--- src/rtl/stopwatch_controller.sv ---
`timescale 1ns/1ps
// stopwatch_controller
//   Start/stop/lap/reset sequencer for a stopwatch time counter. Buttons are
//   sampled only on rising edges of the slow clock clk_sl (used as a level),
//   which debounces them. A press event is a sampled 0->1 transition and is
//   valid for the single clk_ms cycle after the slow edge.
//
//   state | meaning
//   ------+-----------------------------------------
//   IDLE  | 00, stopped with counter at zero
//   RUN   | 01, counting, display shows live counter
//   STOP  | 10, stopped with counter nonzero
//   LAP   | 11, counting, display frozen on lap register
//
// Ports
//   clk_ms         master clock, all registers update on its rising edge
//   rst            asynchronous active-high reset
//   clk_sl         slow sampling clock, sampled as a level
//   btn_startstop  start/stop button level, 1 = pressed
//   btn_reset      reset button level, 1 = pressed
//   btn_lap        lap button level, 1 = pressed
//   tick_in        timebase strobe, one clk_ms cycle wide
//   count_inc      increment strobe to the time counter (combinational)
//   count_clr      registered synchronous clear pulse to the time counter
//   lap_latch      registered one-cycle strobe to capture the lap register
//   lap_hold       1 = display shows lap register
//   state          current FSM state encoding
module stopwatch_controller (
  input  logic       clk_ms,
  input  logic       rst,
  input  logic       clk_sl,
  input  logic       btn_startstop,
  input  logic       btn_reset,
  input  logic       btn_lap,
  input  logic       tick_in,
  output logic       count_inc,
  output logic       count_clr,
  output logic       lap_latch,
  output logic       lap_hold,
  output logic [1:0] state
);

  typedef enum logic [1:0] {
    IDLE = 2'b00,
    RUN  = 2'b01,
    STOP = 2'b10,
    LAP  = 2'b11
  } state_t;

  state_t state_q;

  // Button vectors are ordered {lap, reset, startstop}.
  logic       clk_sl_prev;
  logic       slow_edge;
  logic       ev_valid;
  logic [2:0] smp;
  logic [2:0] smp_prev;
  logic [2:0] press;
  logic       ev_ss;
  logic       ev_rst;
  logic       ev_lap;

  assign slow_edge = clk_sl & ~clk_sl_prev;

  always_ff @(posedge clk_ms or posedge rst) begin
    if (rst) begin
      clk_sl_prev <= 1'b0;
      ev_valid    <= 1'b0;
      smp         <= 3'b000;
      smp_prev    <= 3'b000;
    end else begin
      clk_sl_prev <= clk_sl;
      // ev_valid qualifies the press vector for exactly the cycle after the
      // slow edge; the sample pair itself stays frozen until the next edge.
      ev_valid    <= slow_edge;
      if (slow_edge) begin
        smp      <= {btn_lap, btn_reset, btn_startstop};
        smp_prev <= smp;
      end
    end
  end

  assign press  = smp & ~smp_prev & {3{ev_valid}};
  assign ev_ss  = press[0];
  assign ev_rst = press[1];
  assign ev_lap = press[2];

  // Each branch tests events in priority order reset > startstop > lap,
  // skipping events that have no meaning in that state, so the highest
  // valid event acts and the rest are dropped.
  always_ff @(posedge clk_ms or posedge rst) begin
    if (rst) begin
      state_q   <= IDLE;
      lap_hold  <= 1'b0;
      lap_latch <= 1'b0;
      count_clr <= 1'b1;
    end else begin
      count_clr <= 1'b0;
      lap_latch <= 1'b0;
      case (state_q)
        IDLE: begin
          if (ev_rst) begin
            count_clr <= 1'b1;
          end else if (ev_ss) begin
            state_q <= RUN;
          end
        end
        RUN: begin
          if (ev_ss) begin
            state_q <= STOP;
          end else if (ev_lap) begin
            state_q   <= LAP;
            lap_hold  <= 1'b1;
            lap_latch <= 1'b1;
          end
        end
        STOP: begin
          if (ev_rst) begin
            state_q   <= IDLE;
            count_clr <= 1'b1;
          end else if (ev_ss) begin
            state_q <= RUN;
          end
        end
        LAP: begin
          if (ev_rst) begin
            state_q  <= RUN;
            lap_hold <= 1'b0;
          end else if (ev_ss) begin
            state_q  <= STOP;
            lap_hold <= 1'b0;
          end else if (ev_lap) begin
            lap_latch <= 1'b1;
          end
        end
      endcase
    end
  end

  // Uses the pre-transition state, so a tick coinciding with a state change
  // is gated by the state that was current during that cycle.
  assign count_inc = tick_in & ((state_q == RUN) | (state_q == LAP));
  assign state     = state_q;

endmodule

--- config.mk ---
export PLATFORM = asap7
export DESIGN_NAME = stopwatch_controller
export DESIGN_NICKNAME = d
export VERILOG_FILES = /design/src/rtl/stopwatch_controller.sv
export SDC_FILE = /design/constraint.sdc
export NUM_CORES = 1
export LEC_CHECK = 0
export BUFFER_PORTS_ARGS = -buffer_cell BUFx2_ASAP7_75t_R
export CORE_AREA = 1 1 5.3 5.5
export CORNER = BC
export DETAILED_ROUTE_END_ITERATION = 6
export DIE_AREA = 0 0 6.3 6.5
export GPL_TIMING_DRIVEN = 0
export PLACE_DENSITY = 0.72
export SKIP_CTS_REPAIR_TIMING = 1
export SYNTH_ARGS = -nofsm -noshare
export SYNTH_HDL_FRONTEND = slang
export SYNTH_SLANG_ARGS = --single-unit
--- constraint.sdc ---
# times in ps, capacitances in fF
create_clock -name clk_ms -period 157 [get_ports clk_ms]
set_input_delay 31.4 -clock clk_ms [delete_from_list [all_inputs] [get_ports clk_ms]]
set_output_delay 31.4 -clock clk_ms [all_outputs]
set_load 0.5 [all_outputs]
Word-level counts from Yosys, hierarchy flattened

Cells that the tools add are included.
Widths: inputs -> output; s select.

Flip-flop bits (word level): 13
Word-level logic and storage cells: 47

Muxes and demuxes: 19
Reduce and logical (&&, ||, !) cells: 5
Equality and inequality tests: 8
Bitwise logic cells: 7

Operators by type and width:

| cell               | number |
|---|---|
| $mux 2             | 7 |
| $mux 1             | 9 |
| $pmux 2 s4         | 1 |
| $and 3x3->3        | 2 |
| $ne 2x2->1 const B | 3 |
| $ne 3x3->1 const B | 2 |
| $eq 2x2->1 const B | 2 |
| $pmux 1 s2         | 2 |
| $reduce_and 4->1   | 1 |
| $not 3->3          | 1 |
| $reduce_and 3->1   | 1 |
| $and 1x1->1        | 2 |
| $eq 2x1->1 const B | 1 |
| $logic_not 2->1    | 1 |
| $reduce_bool 2->1  | 1 |
| $reduce_or 2->1    | 1 |
| $not 1->1          | 1 |
| $or 1x1->1         | 1 |

Depth between registers and ports, before layout

Gate-level depths: netlist (run 1).

Word-level depth: 7
Gate-level depth with buffers: 4
Gate-level depth less buffers: 4

Worst setup path before layout (run 1)

Ideal clock, no wire load.

Path type: flip-flop to flip-flop
Start: register ev_valid
End: register lap_hold
Slack: 26.6 ps
Data arrival time: 115.7 ps
Setup time: 14.6 ps
Stages on the path, launching flop included: 5
Cells stage by stage: DFFASRHQNx1 INVx1 AND3x2 OA211x2 OA21x2

Longest elaborated chain between the ends: 3

RTL lines:

| what                                                            | RTL line | RTL |
|---|---|---|
| start, declared                                                 | 55       | `logic ev_valid;` |
| start signal, assigned                                          | 75       | `ev_valid <= slow_edge;` |
| $and 3x3->3 (*)                                                 | 83       | `assign press = smp & ~smp_prev & {3{ev_valid}};` |
| $ne 3x3->1 (no source line) (tied with other cells)             | n/a      |  |
| $reduce_and 4->1 (no source line) or $pmux 1 s2 (tied branches) | n/a      |  |
| end signal, assigned                                            | 94       | `lap_hold <= 1'b0;` |
| end signal, assigned                                            | 113      | `lap_hold <= 1'b1;` |
| end signal, assigned                                            | 128      | `lap_hold <= 1'b0;` |
| end, declared                                                   | 39       | `output logic lap_hold,` |

Mark *: on every way between the ends. The rest lies on a longest branch, timed or not.
A chain may end at the register's enable or synchronous reset.

Worst setup path in the final report (run 1)

Start: register state_q[0], in the netlist state[0]
End: output count_inc

Longest elaborated chain between the ends: 3

RTL lines:

| what                                     | RTL line | RTL |
|---|---|---|
| start, declared                          | 50       | `state_t state_q;` |
| start signal, assigned                   | 93       | `state_q <= IDLE;` |
| start signal, assigned                   | 105      | `state_q <= RUN;` |
| start signal, assigned                   | 110      | `state_q <= STOP;` |
| $eq 2x1->1 or $eq 2x2->1 (tied branches) | 142      | `assign count_inc = tick_in & ((state_q == RUN) \| (state_q == LAP));` |
| $or 1x1->1 (*)                           | 142      |  |
| $and 1x1->1 (*)                          | 142      |  |
| end, declared                            | 36       | `output logic count_inc,` |

Marked as above.

==> impl_results.md, run 1 <==
- CTS tree: built
- Synth-to-Final Area Change: 32.0%
- Crit end category: output port
- Leakage: about 5.1 nW
- Critical Path AT: ~120 ps
- Final Hold Viols: 0
- CP peak stage delay: between 50 and 60 ps
- Fmax: 6590 MHz
- Via count: roughly 570
- Final WL: roughly 130 um
- Post-synthesis sequential area ratio: 56.7%
- Min-delay worst type: in -> reg
- Multi-input gate area: approximately 3 um2
- Die H: between 6 and 7 um
- Nets: 97
- GPL Wtd Cong: about 0.48
- Crit-path cells: INVx4 -> AND2x2 -> BUFx2
- Worst-Skew Late Latency: ~31 ps
- FP Rows: 16
- Synthesized cell area: 8.69 um2
- Avg Inst Size Synth: approximately 0.15 um2
- FILL cells: 113
- Clock period minus worst slack: between 150 and 200 ps
- Simple-gate share of the synthesized area: 20.1%
- CTS H-tree depth: 1
- Slowest-stage cell, CP: DFFASRHQNx1
- Global-route wire length before repair: around 220 um
- Worst-path maximum fanout: 5
- Synth warnings: 1
- Kind of critical path: reg -> out
- Die span in x: ~6.3 um
- IO buf count: 12
- Iteration-0 DRC Markers: 4
- Final antenna-violating net count: 0
- Remaining DRCs: 0
- Ports: 13
- Clock tree buffer depth: 2
- Total Power: between 0.3 and 0.4 mW
- Top_reg_cell synth: DFFASRHQNx1
- Clock Sinks: 13
- Vias in the first global route: approximately 580
- Antenna diode count: 0
- Setup violators final: 0
- Starting Density: a little under half
- RSZ-0062 raised after global routing: no
- HPWL after DPL: approximately 100 um
- CTS clk-pin slew, worst paths: 17 ps
- Total global-route track usage: between 4 and 5%
- Syn Inst Count: 59
- Total gr overflow: 0
- Reg2reg setup slack: 20 ps
- Slew at the pin closest to its max-slew limit: 79.9 ps
- Layout Skew: around 1.9 ps
- Fin crit share: a little over nine tenths
- Non-filler cells, final: approximately 120
- DIE AREA: around 40 um2
- Status: completed
- TritonCTS buffer count: 3
- Worst Path Required: around 130 ps
- Post-synthesis compound-gate area fraction: 15.4%
- Drt via density: 4.74
- Ratio of cells with drive above 1 in the final layout: a little over two fifths
- FF+latch area: 4.93 um2
- Mean routed wirelength per cell: ~1.0 um
- Max cap viols: 0
- Post-synthesis xor/xnor area fraction: 0%
- Largest net degree at the start of global routing: 14
- Slew headroom: around three quarters
- Asr flop ratio synth: between 90% and 100%
- Placed insts: 115
- DRT Pass-1 Iters: 2
- #FFs+latches synth: 13
- Clock Tree Root: BUFx2
- Pwr dens: between 30,000 and 40,000 nW/um2
- Worst vdd ir: 6.35 mV
- Adder-cell share of the synthesized area: 0%
- Slew Viols, Final: 0
- Post-synth cell types: 18
- Core ar.: 18.4 um2
- CP Launch Type: flop
- Largest family of logic cells by synthesized area: simple AND/OR/NAND/NOR gates
## placed cells by master, fill, tap and decap left out
cell type / count
NAND2x2: 1
OA211x2: 1
OR2x2: 3
OAI21x1: 1
DFFASRHQNx1: 13
AND3x1: 3
NOR2x1: 1
OA21x2: 10
OR4x1: 1
TIEHIx1: 13
AND2x2: 3
BUFx2: 17
AO21x1: 1
INVx2: 1
INVx1: 11
AND3x2: 1
INVx4: 1
BUFx3: 1
OR3x1: 2
NAND2x1: 4
## kinds of logic (layout without fill, tap and decap cells)
logic type      Yosys count  count (layout)
compound gates           13              13
buf+inv                  13              31
flops                    13              13
other cells               1              13
simple gates             19              19
## area by class of cell
type	count	area share [%]
clock buffer	4	2.54
multi-input combinational	32	26.9
inverter	13	5.46
timing repair buffer	14	9.02
sequential	13	42.9
tie	13	4.96
tap	32	8.13
## final timing paths
| kind | start | endpoint | depth (start not counted) |
|---|---|---|---|
| min in group asynchronous | rst | state[0] | 2 |
| max reg2reg | ev_valid | lap_hold | 4 |
| max | state[0] | count_inc | 3 |
| max in group asynchronous | rst | count_clr | 2 |
| min | clk_sl | clk_sl_prev | 2 |
| min reg2reg | smp_prev[2] | smp_prev[2] | 2 |
## metrics by stage
step           utilization (%)  cell area, um2  worst slack [ps]  setup TNS, ps  hold slack (ps)
3_3_place_gp              59.8            11.0              21.0              0             34.8
2_1_floorplan                -            9.21              26.6              0             21.4
3_5_place_dp              59.8            11.0              21.6              0             35.0
5_1_grt                   62.3            11.5              1.59              0             11.9
6_report                  62.3            11.5              5.30              0             12.5
4_1_cts                   61.4            11.3             -4.00          -4.00            0.487
## routing by layer
| metal | wire length [um] | share of wire (%) | vias up | track usage, % |
|---|---|---|---|---|
| M1 | - | - | 231 | - |
| M2 | 46 | 37 | 311 | 7.56 |
| M3 | 60 | 48 | 23 | 8.46 |
| M4 | 10 | 8.0 | 9 | 2.10 |
| M5 | 7 | 5.6 | 0 | 3.17 |
| M6 | 0 | 0 | 0 | 0 |
| M7 | 0 | 0 | - | 0 |
## cell usage after synthesis (all sizes together), types with 2 or more instances
cell type / n / share of area [%]
OA21: 10 / 12
DFFASRHQN: 13 / 57
NAND2: 5 / 5.7
OR3: 2 / 2.0
INV: 13 / 7.2
AND2: 3 / 3.0
OR2: 3 / 3.0
AND3: 4 / 4.2
## report_power, final
group | internal (mW) | leakage [nW] | switching (mW)
clock | 0.0339 | 0.174 | 0.0400
sequential | 0.138 | 1.51 | 0.0215
combinational | 0.0694 | 3.45 | 0.0524
## flip-flops by register name, indices dropped and copies added (netlist names)
signal and flops:
count_clr 1, clk_sl_prev 1, smp 3, lap_latch 1
state 2, ev_valid 1, lap_hold 1, smp_prev 3
## worst max-delay path: cells and delay by family (launching register included)
| family | cells | cell delay [ps] |
|---|---|---|
| simple gates | 1 | 15 |
| buf+inv | 2 | 22 |
| flops | 1 | 52 |
Power figures use the tool's default switching activity.
==> inputs of run 2 (changes only) <==
CORE_AREA = 1 1 5.5 5.7   (was 1 1 5.3 5.5)
DIE_AREA = 0 0 6.5 6.7   (was 0 0 6.3 6.5)
PLACE_DENSITY = 0.67   (was 0.72)
SLEW_MARGIN = 20   (was default)
TNS_END_PERCENT = 20   (was default)
==> impl_results.md, run 2 (same netlist as run 1, synthesis figures left out) <==
- Kind of critical path: reg -> out
- Hold path startpoint: clk_sl
- FP Rows: 17
- Clock period minus worst slack: 151 ps
- Hold Path Depth: 2
- CTS H-tree depth: 1
- Layout Skew: around 1.8 ps
- Fmax: roughly 6600 MHz
- R2R Path End: lap_hold
- Via count: slightly below 600
- CP Launch Type: flop
- Starting Density: between 40 and 50%
- Crit end category: output port
- Remaining DRCs: 0
- Status: completed
- Final WL: between 100 and 150 um
- GPL Wtd Cong: between 0.4 and 0.5
- Worst Path Required: between 100 and 150 ps
- Nets: 97
- Fin crit share: between 90% and 100%
- Total global-route track usage: under 10%
- Core ar.: ~20 um2
- Placed insts: ~120
- Slew headroom: ~75%
- CTS clk-pin slew, worst paths: between 15 and 20 ps
- Critical Path AT: roughly 120 ps
- HPWL after DPL: around 100 um
- Ratio of cells with drive above 1 in the final layout: between 40% and 50%
- Clock Tree Root: BUFx2
- Mean routed wirelength per cell: 1.05 um
- Total gr overflow: 0
- Leakage: just over 5 nW
- Min-delay worst type: in -> reg
- Worst vdd ir: 11.8 mV
- Iteration-0 DRC Markers: 2
- Ports: 13
- Worst-Skew Late Latency: about 30 ps
- Global-route wire length before repair: ~230 um
- Drt via density: 4.76
- Die H: 6.70 um
- RSZ-0062 raised after global routing: no
- Worst R2R Path Depth: 4
- Non-filler cells, final: approximately 120
- Max cap viols: 0
- TritonCTS buffer count: 3
- Reg2reg setup slack: 20 ps
- Slew at the pin closest to its max-slew limit: 80.1 ps
- Pwr dens: between 30,000 and 40,000 nW/um2
- RR Startpoint: ev_valid
- Commonest non-fill, non-tap cells in the layout: 17 x BUFx2, 13 x DFFASRHQNx1, 13 x TIEHIx1
- DRT Pass-1 Iters: 2
- Hold worst-path end: clk_sl_prev
- Final Hold Viols: 0
- Final Util: 56.7%
- Final setup TNS: 0 ps
- Clock tree buffer depth: 2
- Slew Viols, Final: 0
- Vias in the first global route: approximately 610
- Worst-path maximum fanout: 5
- IO buf count: 12
- Final antenna-violating net count: 0
- CTS tree: built
- Synth-to-Final Area Change: 32.7%
- Setup violators final: 0
- Antenna diode count: 0
- DIE AREA: between 40 and 50 um2
- Clock Sinks: 13
- Largest net degree at the start of global routing: 14
- Die span in x: roughly 6.5 um
- Commonest non-fill, non-tap cell in the layout: BUFx2
[run 2: metrics by stage]
step                worst slack [ps]  cell area (um2)  hold slack (ps)  power, mW
global placement                21.7             11.1             34.6      0.277
finish                          5.61             11.5             12.5      0.356
detailed placement              21.4             11.1             34.8      0.279
global route                    1.23             11.5             10.4      0.371
CTS                            -3.77             11.4          -0.0467      0.351
floorplan                       26.6             9.21             21.4      0.247
[run 2: cell type report]
type                            count  area [um2]
Fill cell                         128        8.79
Sequential cell                    13        4.93
Multi-Input combinational cell     32        3.09
Timing Repair Buffer               14        1.04
Tap cell                           34       0.991
Inverter                           13       0.627
Tie cell                           13       0.569
Clock buffer                        4       0.292
[run 2: report_power, final]
part | internal [mW] | switching, mW | total (mW)
Sequential | 0.138 | 0.0218 | 0.160
Clock | 0.0339 | 0.0397 | 0.0736
Combinational | 0.0694 | 0.0526 | 0.122
[run 2: how the worst max path moves through the flow]
stage                        start   endpoint  slack, ps  depth (start not counted)
after global routing      state[0]  count_inc          1                          3
after detailed placement  ev_valid   lap_hold         21                          4
final                     state[0]  count_inc          6                          3
after global placement    ev_valid   lap_hold         22                          4
after CTS                 state[0]  count_inc         -4                          3
after floorplan           ev_valid   lap_hold         27                          4
[run 2: per-layer routing]
metal / wire (um) / up-vias / global-route usage, %
M1: - / 231 / -
M2: 47 / 326 / 7.00
M3: 64 / 16 / 8.75
M4: 9 / 12 / 2.33
M5: 7 / 0 / 2.77
M6: 0 / 0 / 0
M7: 0 / - / 0
[run 2: critical path, cell delays in order, from the launching register on]
cell	delay [ps]
DFFASRHQNx1	52
INVx4	11
AND2x2	15
BUFx2	12
==> inputs of run 3 (changes only) <==
CORE_AREA = 1 1 5.2 5.4   (was 1 1 5.5 5.7)
DIE_AREA = 0 0 6.2 6.4   (was 0 0 6.5 6.7)
PLACE_DENSITY = 0.75   (was 0.67)
==> impl_results.md, run 3 (same netlist as run 1, synthesis figures left out) <==
- Status: completed
- Pwr dens: between 30,000 and 40,000 nW/um2
- Clock tree buffer depth: 2
- Clock Tree Root: BUFx2
- Remaining DRCs: 0
- Total global-route track usage: under 10%
- CP Launch Type: flop
- CTS clk-pin slew, worst paths: 17 ps
- Iteration-0 DRC Markers: 2
- Drt via density: approximately 4.6
- GPL Wtd Cong: around 0.47
- Final antenna-violating net count: 0
- Critical path's top delay family: flip-flops
- FF+latch area: ~5 um2
- Bufs and invs on worst path: 2
- Critical Path AT: ~120 ps
- Placed insts: about 120
- Min-delay worst type: in -> reg
- Worst-Skew Late Latency: between 20 and 30 ps
- DRT Pass-1 Iters: 2
- Crit end category: output port
- Largest net degree at the start of global routing: 14
- Mean routed wirelength per cell: 1.01 um
- Core ar.: 18.0 um2
- Final WL: approximately 120 um
- Commonest non-fill, non-tap cells in the layout: 17 x BUFx2, 13 x DFFASRHQNx1, 13 x TIEHIx1
- IO buf count: 12
- Worst vdd ir: roughly 7.4 mV
- Via count: 567
- Final Hold Viols: 0
- M4 GRT Util: under 10%
- Synth-to-Final Area Change: 33.0%
- Multi-input gate area: 3.09 um2
- Ratio of cells with drive above 1 in the final layout: 44.4%
- Clock period minus worst slack: between 150 and 200 ps
- Fmax: roughly 6600 MHz
- Setup violators final: 0
- Nets: just under 100
- Vias in the first global route: 537
- Die span in x: 6.20 um
- HPWL after DPL: roughly 94 um
- Worst-path maximum fanout: 5
- DIE AREA: roughly 40 um2
- Slowest-stage cell, CP: DFFASRHQNx1
- Die H: roughly 6.4 um
- Slew Viols, Final: 0
- Ports: 13
- Global-route wire length before repair: 215 um
- Slew headroom: 75.4%
- Kind of critical path: reg -> out
- CTS tree: built
- FILL cells: 117
- Commonest non-fill, non-tap cell in the layout: BUFx2
- CTS H-tree depth: 1
- Routing usage on M3: between 8 and 9%
- Leakage: between 5 and 6 nW
- Layout Skew: roughly 1.7 ps
- Worst Path Required: between 100 and 150 ps
- Total gr overflow: 0
- Design Area, Final: 11.6 um2
- Top Usage Layer GRT: M2
- TritonCTS buffer count: 3
- CP peak stage delay: 52 ps
- Antenna diode count: 0
- Slew at the pin closest to its max-slew limit: slightly below 80 ps
- Clock Sinks: 13
- Crit-path cells: INVx4 -> AND2x2 -> BUFx2
- M2 usage: between 8 and 9%
- Max cap viols: 0
- FP Rows: 16
- Post-DP Area: roughly 11 um2
- Min Hold Slack: approximately 13 ps
- Fin crit share: a little over nine tenths
- Starting Density: around 48%
- RSZ-0062 raised after global routing: no
- Non-filler cells, final: around 120
run 3: layout make-up:
type                       count  area share (%)
tie                           13            4.92
timing repair buffer          15            9.71
clock buffer                   4            2.52
sequential                    13            42.6
tap                           32            8.07
multi-input combinational     32            26.7
inverter                      13            5.42
run 3: layer usage:
metal  up-vias  routed length, um  share of wire, %
M1         233                  -                 -
M2         303                 49                40
M3          26                 53                43
M4           5                 17                14
M5           0                  2               1.6
M6           0                  0                 0
M7           -                  0                 0
run 3: final timing paths:
path	startpoint	to	slack, ps	depth (start not counted)
setup / recovery	state[0]	count_inc	6	3
hold / removal	clk_sl	clk_sl_prev	13	2
setup reg to reg	ev_valid	lap_hold	19	4
hold reg to reg	smp_prev[2]	smp_prev[2]	48	2
max in group asynchronous	rst	count_clr	104	2
min in group asynchronous	rst	state[1]	16	2
run 3: power breakdown:
group	switching (mW)	internal, mW
combinational	0.0538	0.0752
sequential	0.0219	0.138
clock	0.0384	0.0338
run 3: through the flow:
| step | setup WS, ps | util (%) | setup TNS, ps | total power, mW |
|---|---|---|---|---|
| after CTS | -2.88 | 63.0 | -2.88 | 0.349 |
| after global routing | 1.87 | 64.4 | 0 | 0.375 |
| final | 5.71 | 64.4 | 0 | 0.361 |
| after global placement | 21.7 | 61.4 | 0 | 0.277 |
| after detailed placement | 21.6 | 61.4 | 0 | 0.278 |
| after floorplan | 26.6 | - | 0 | 0.247 |
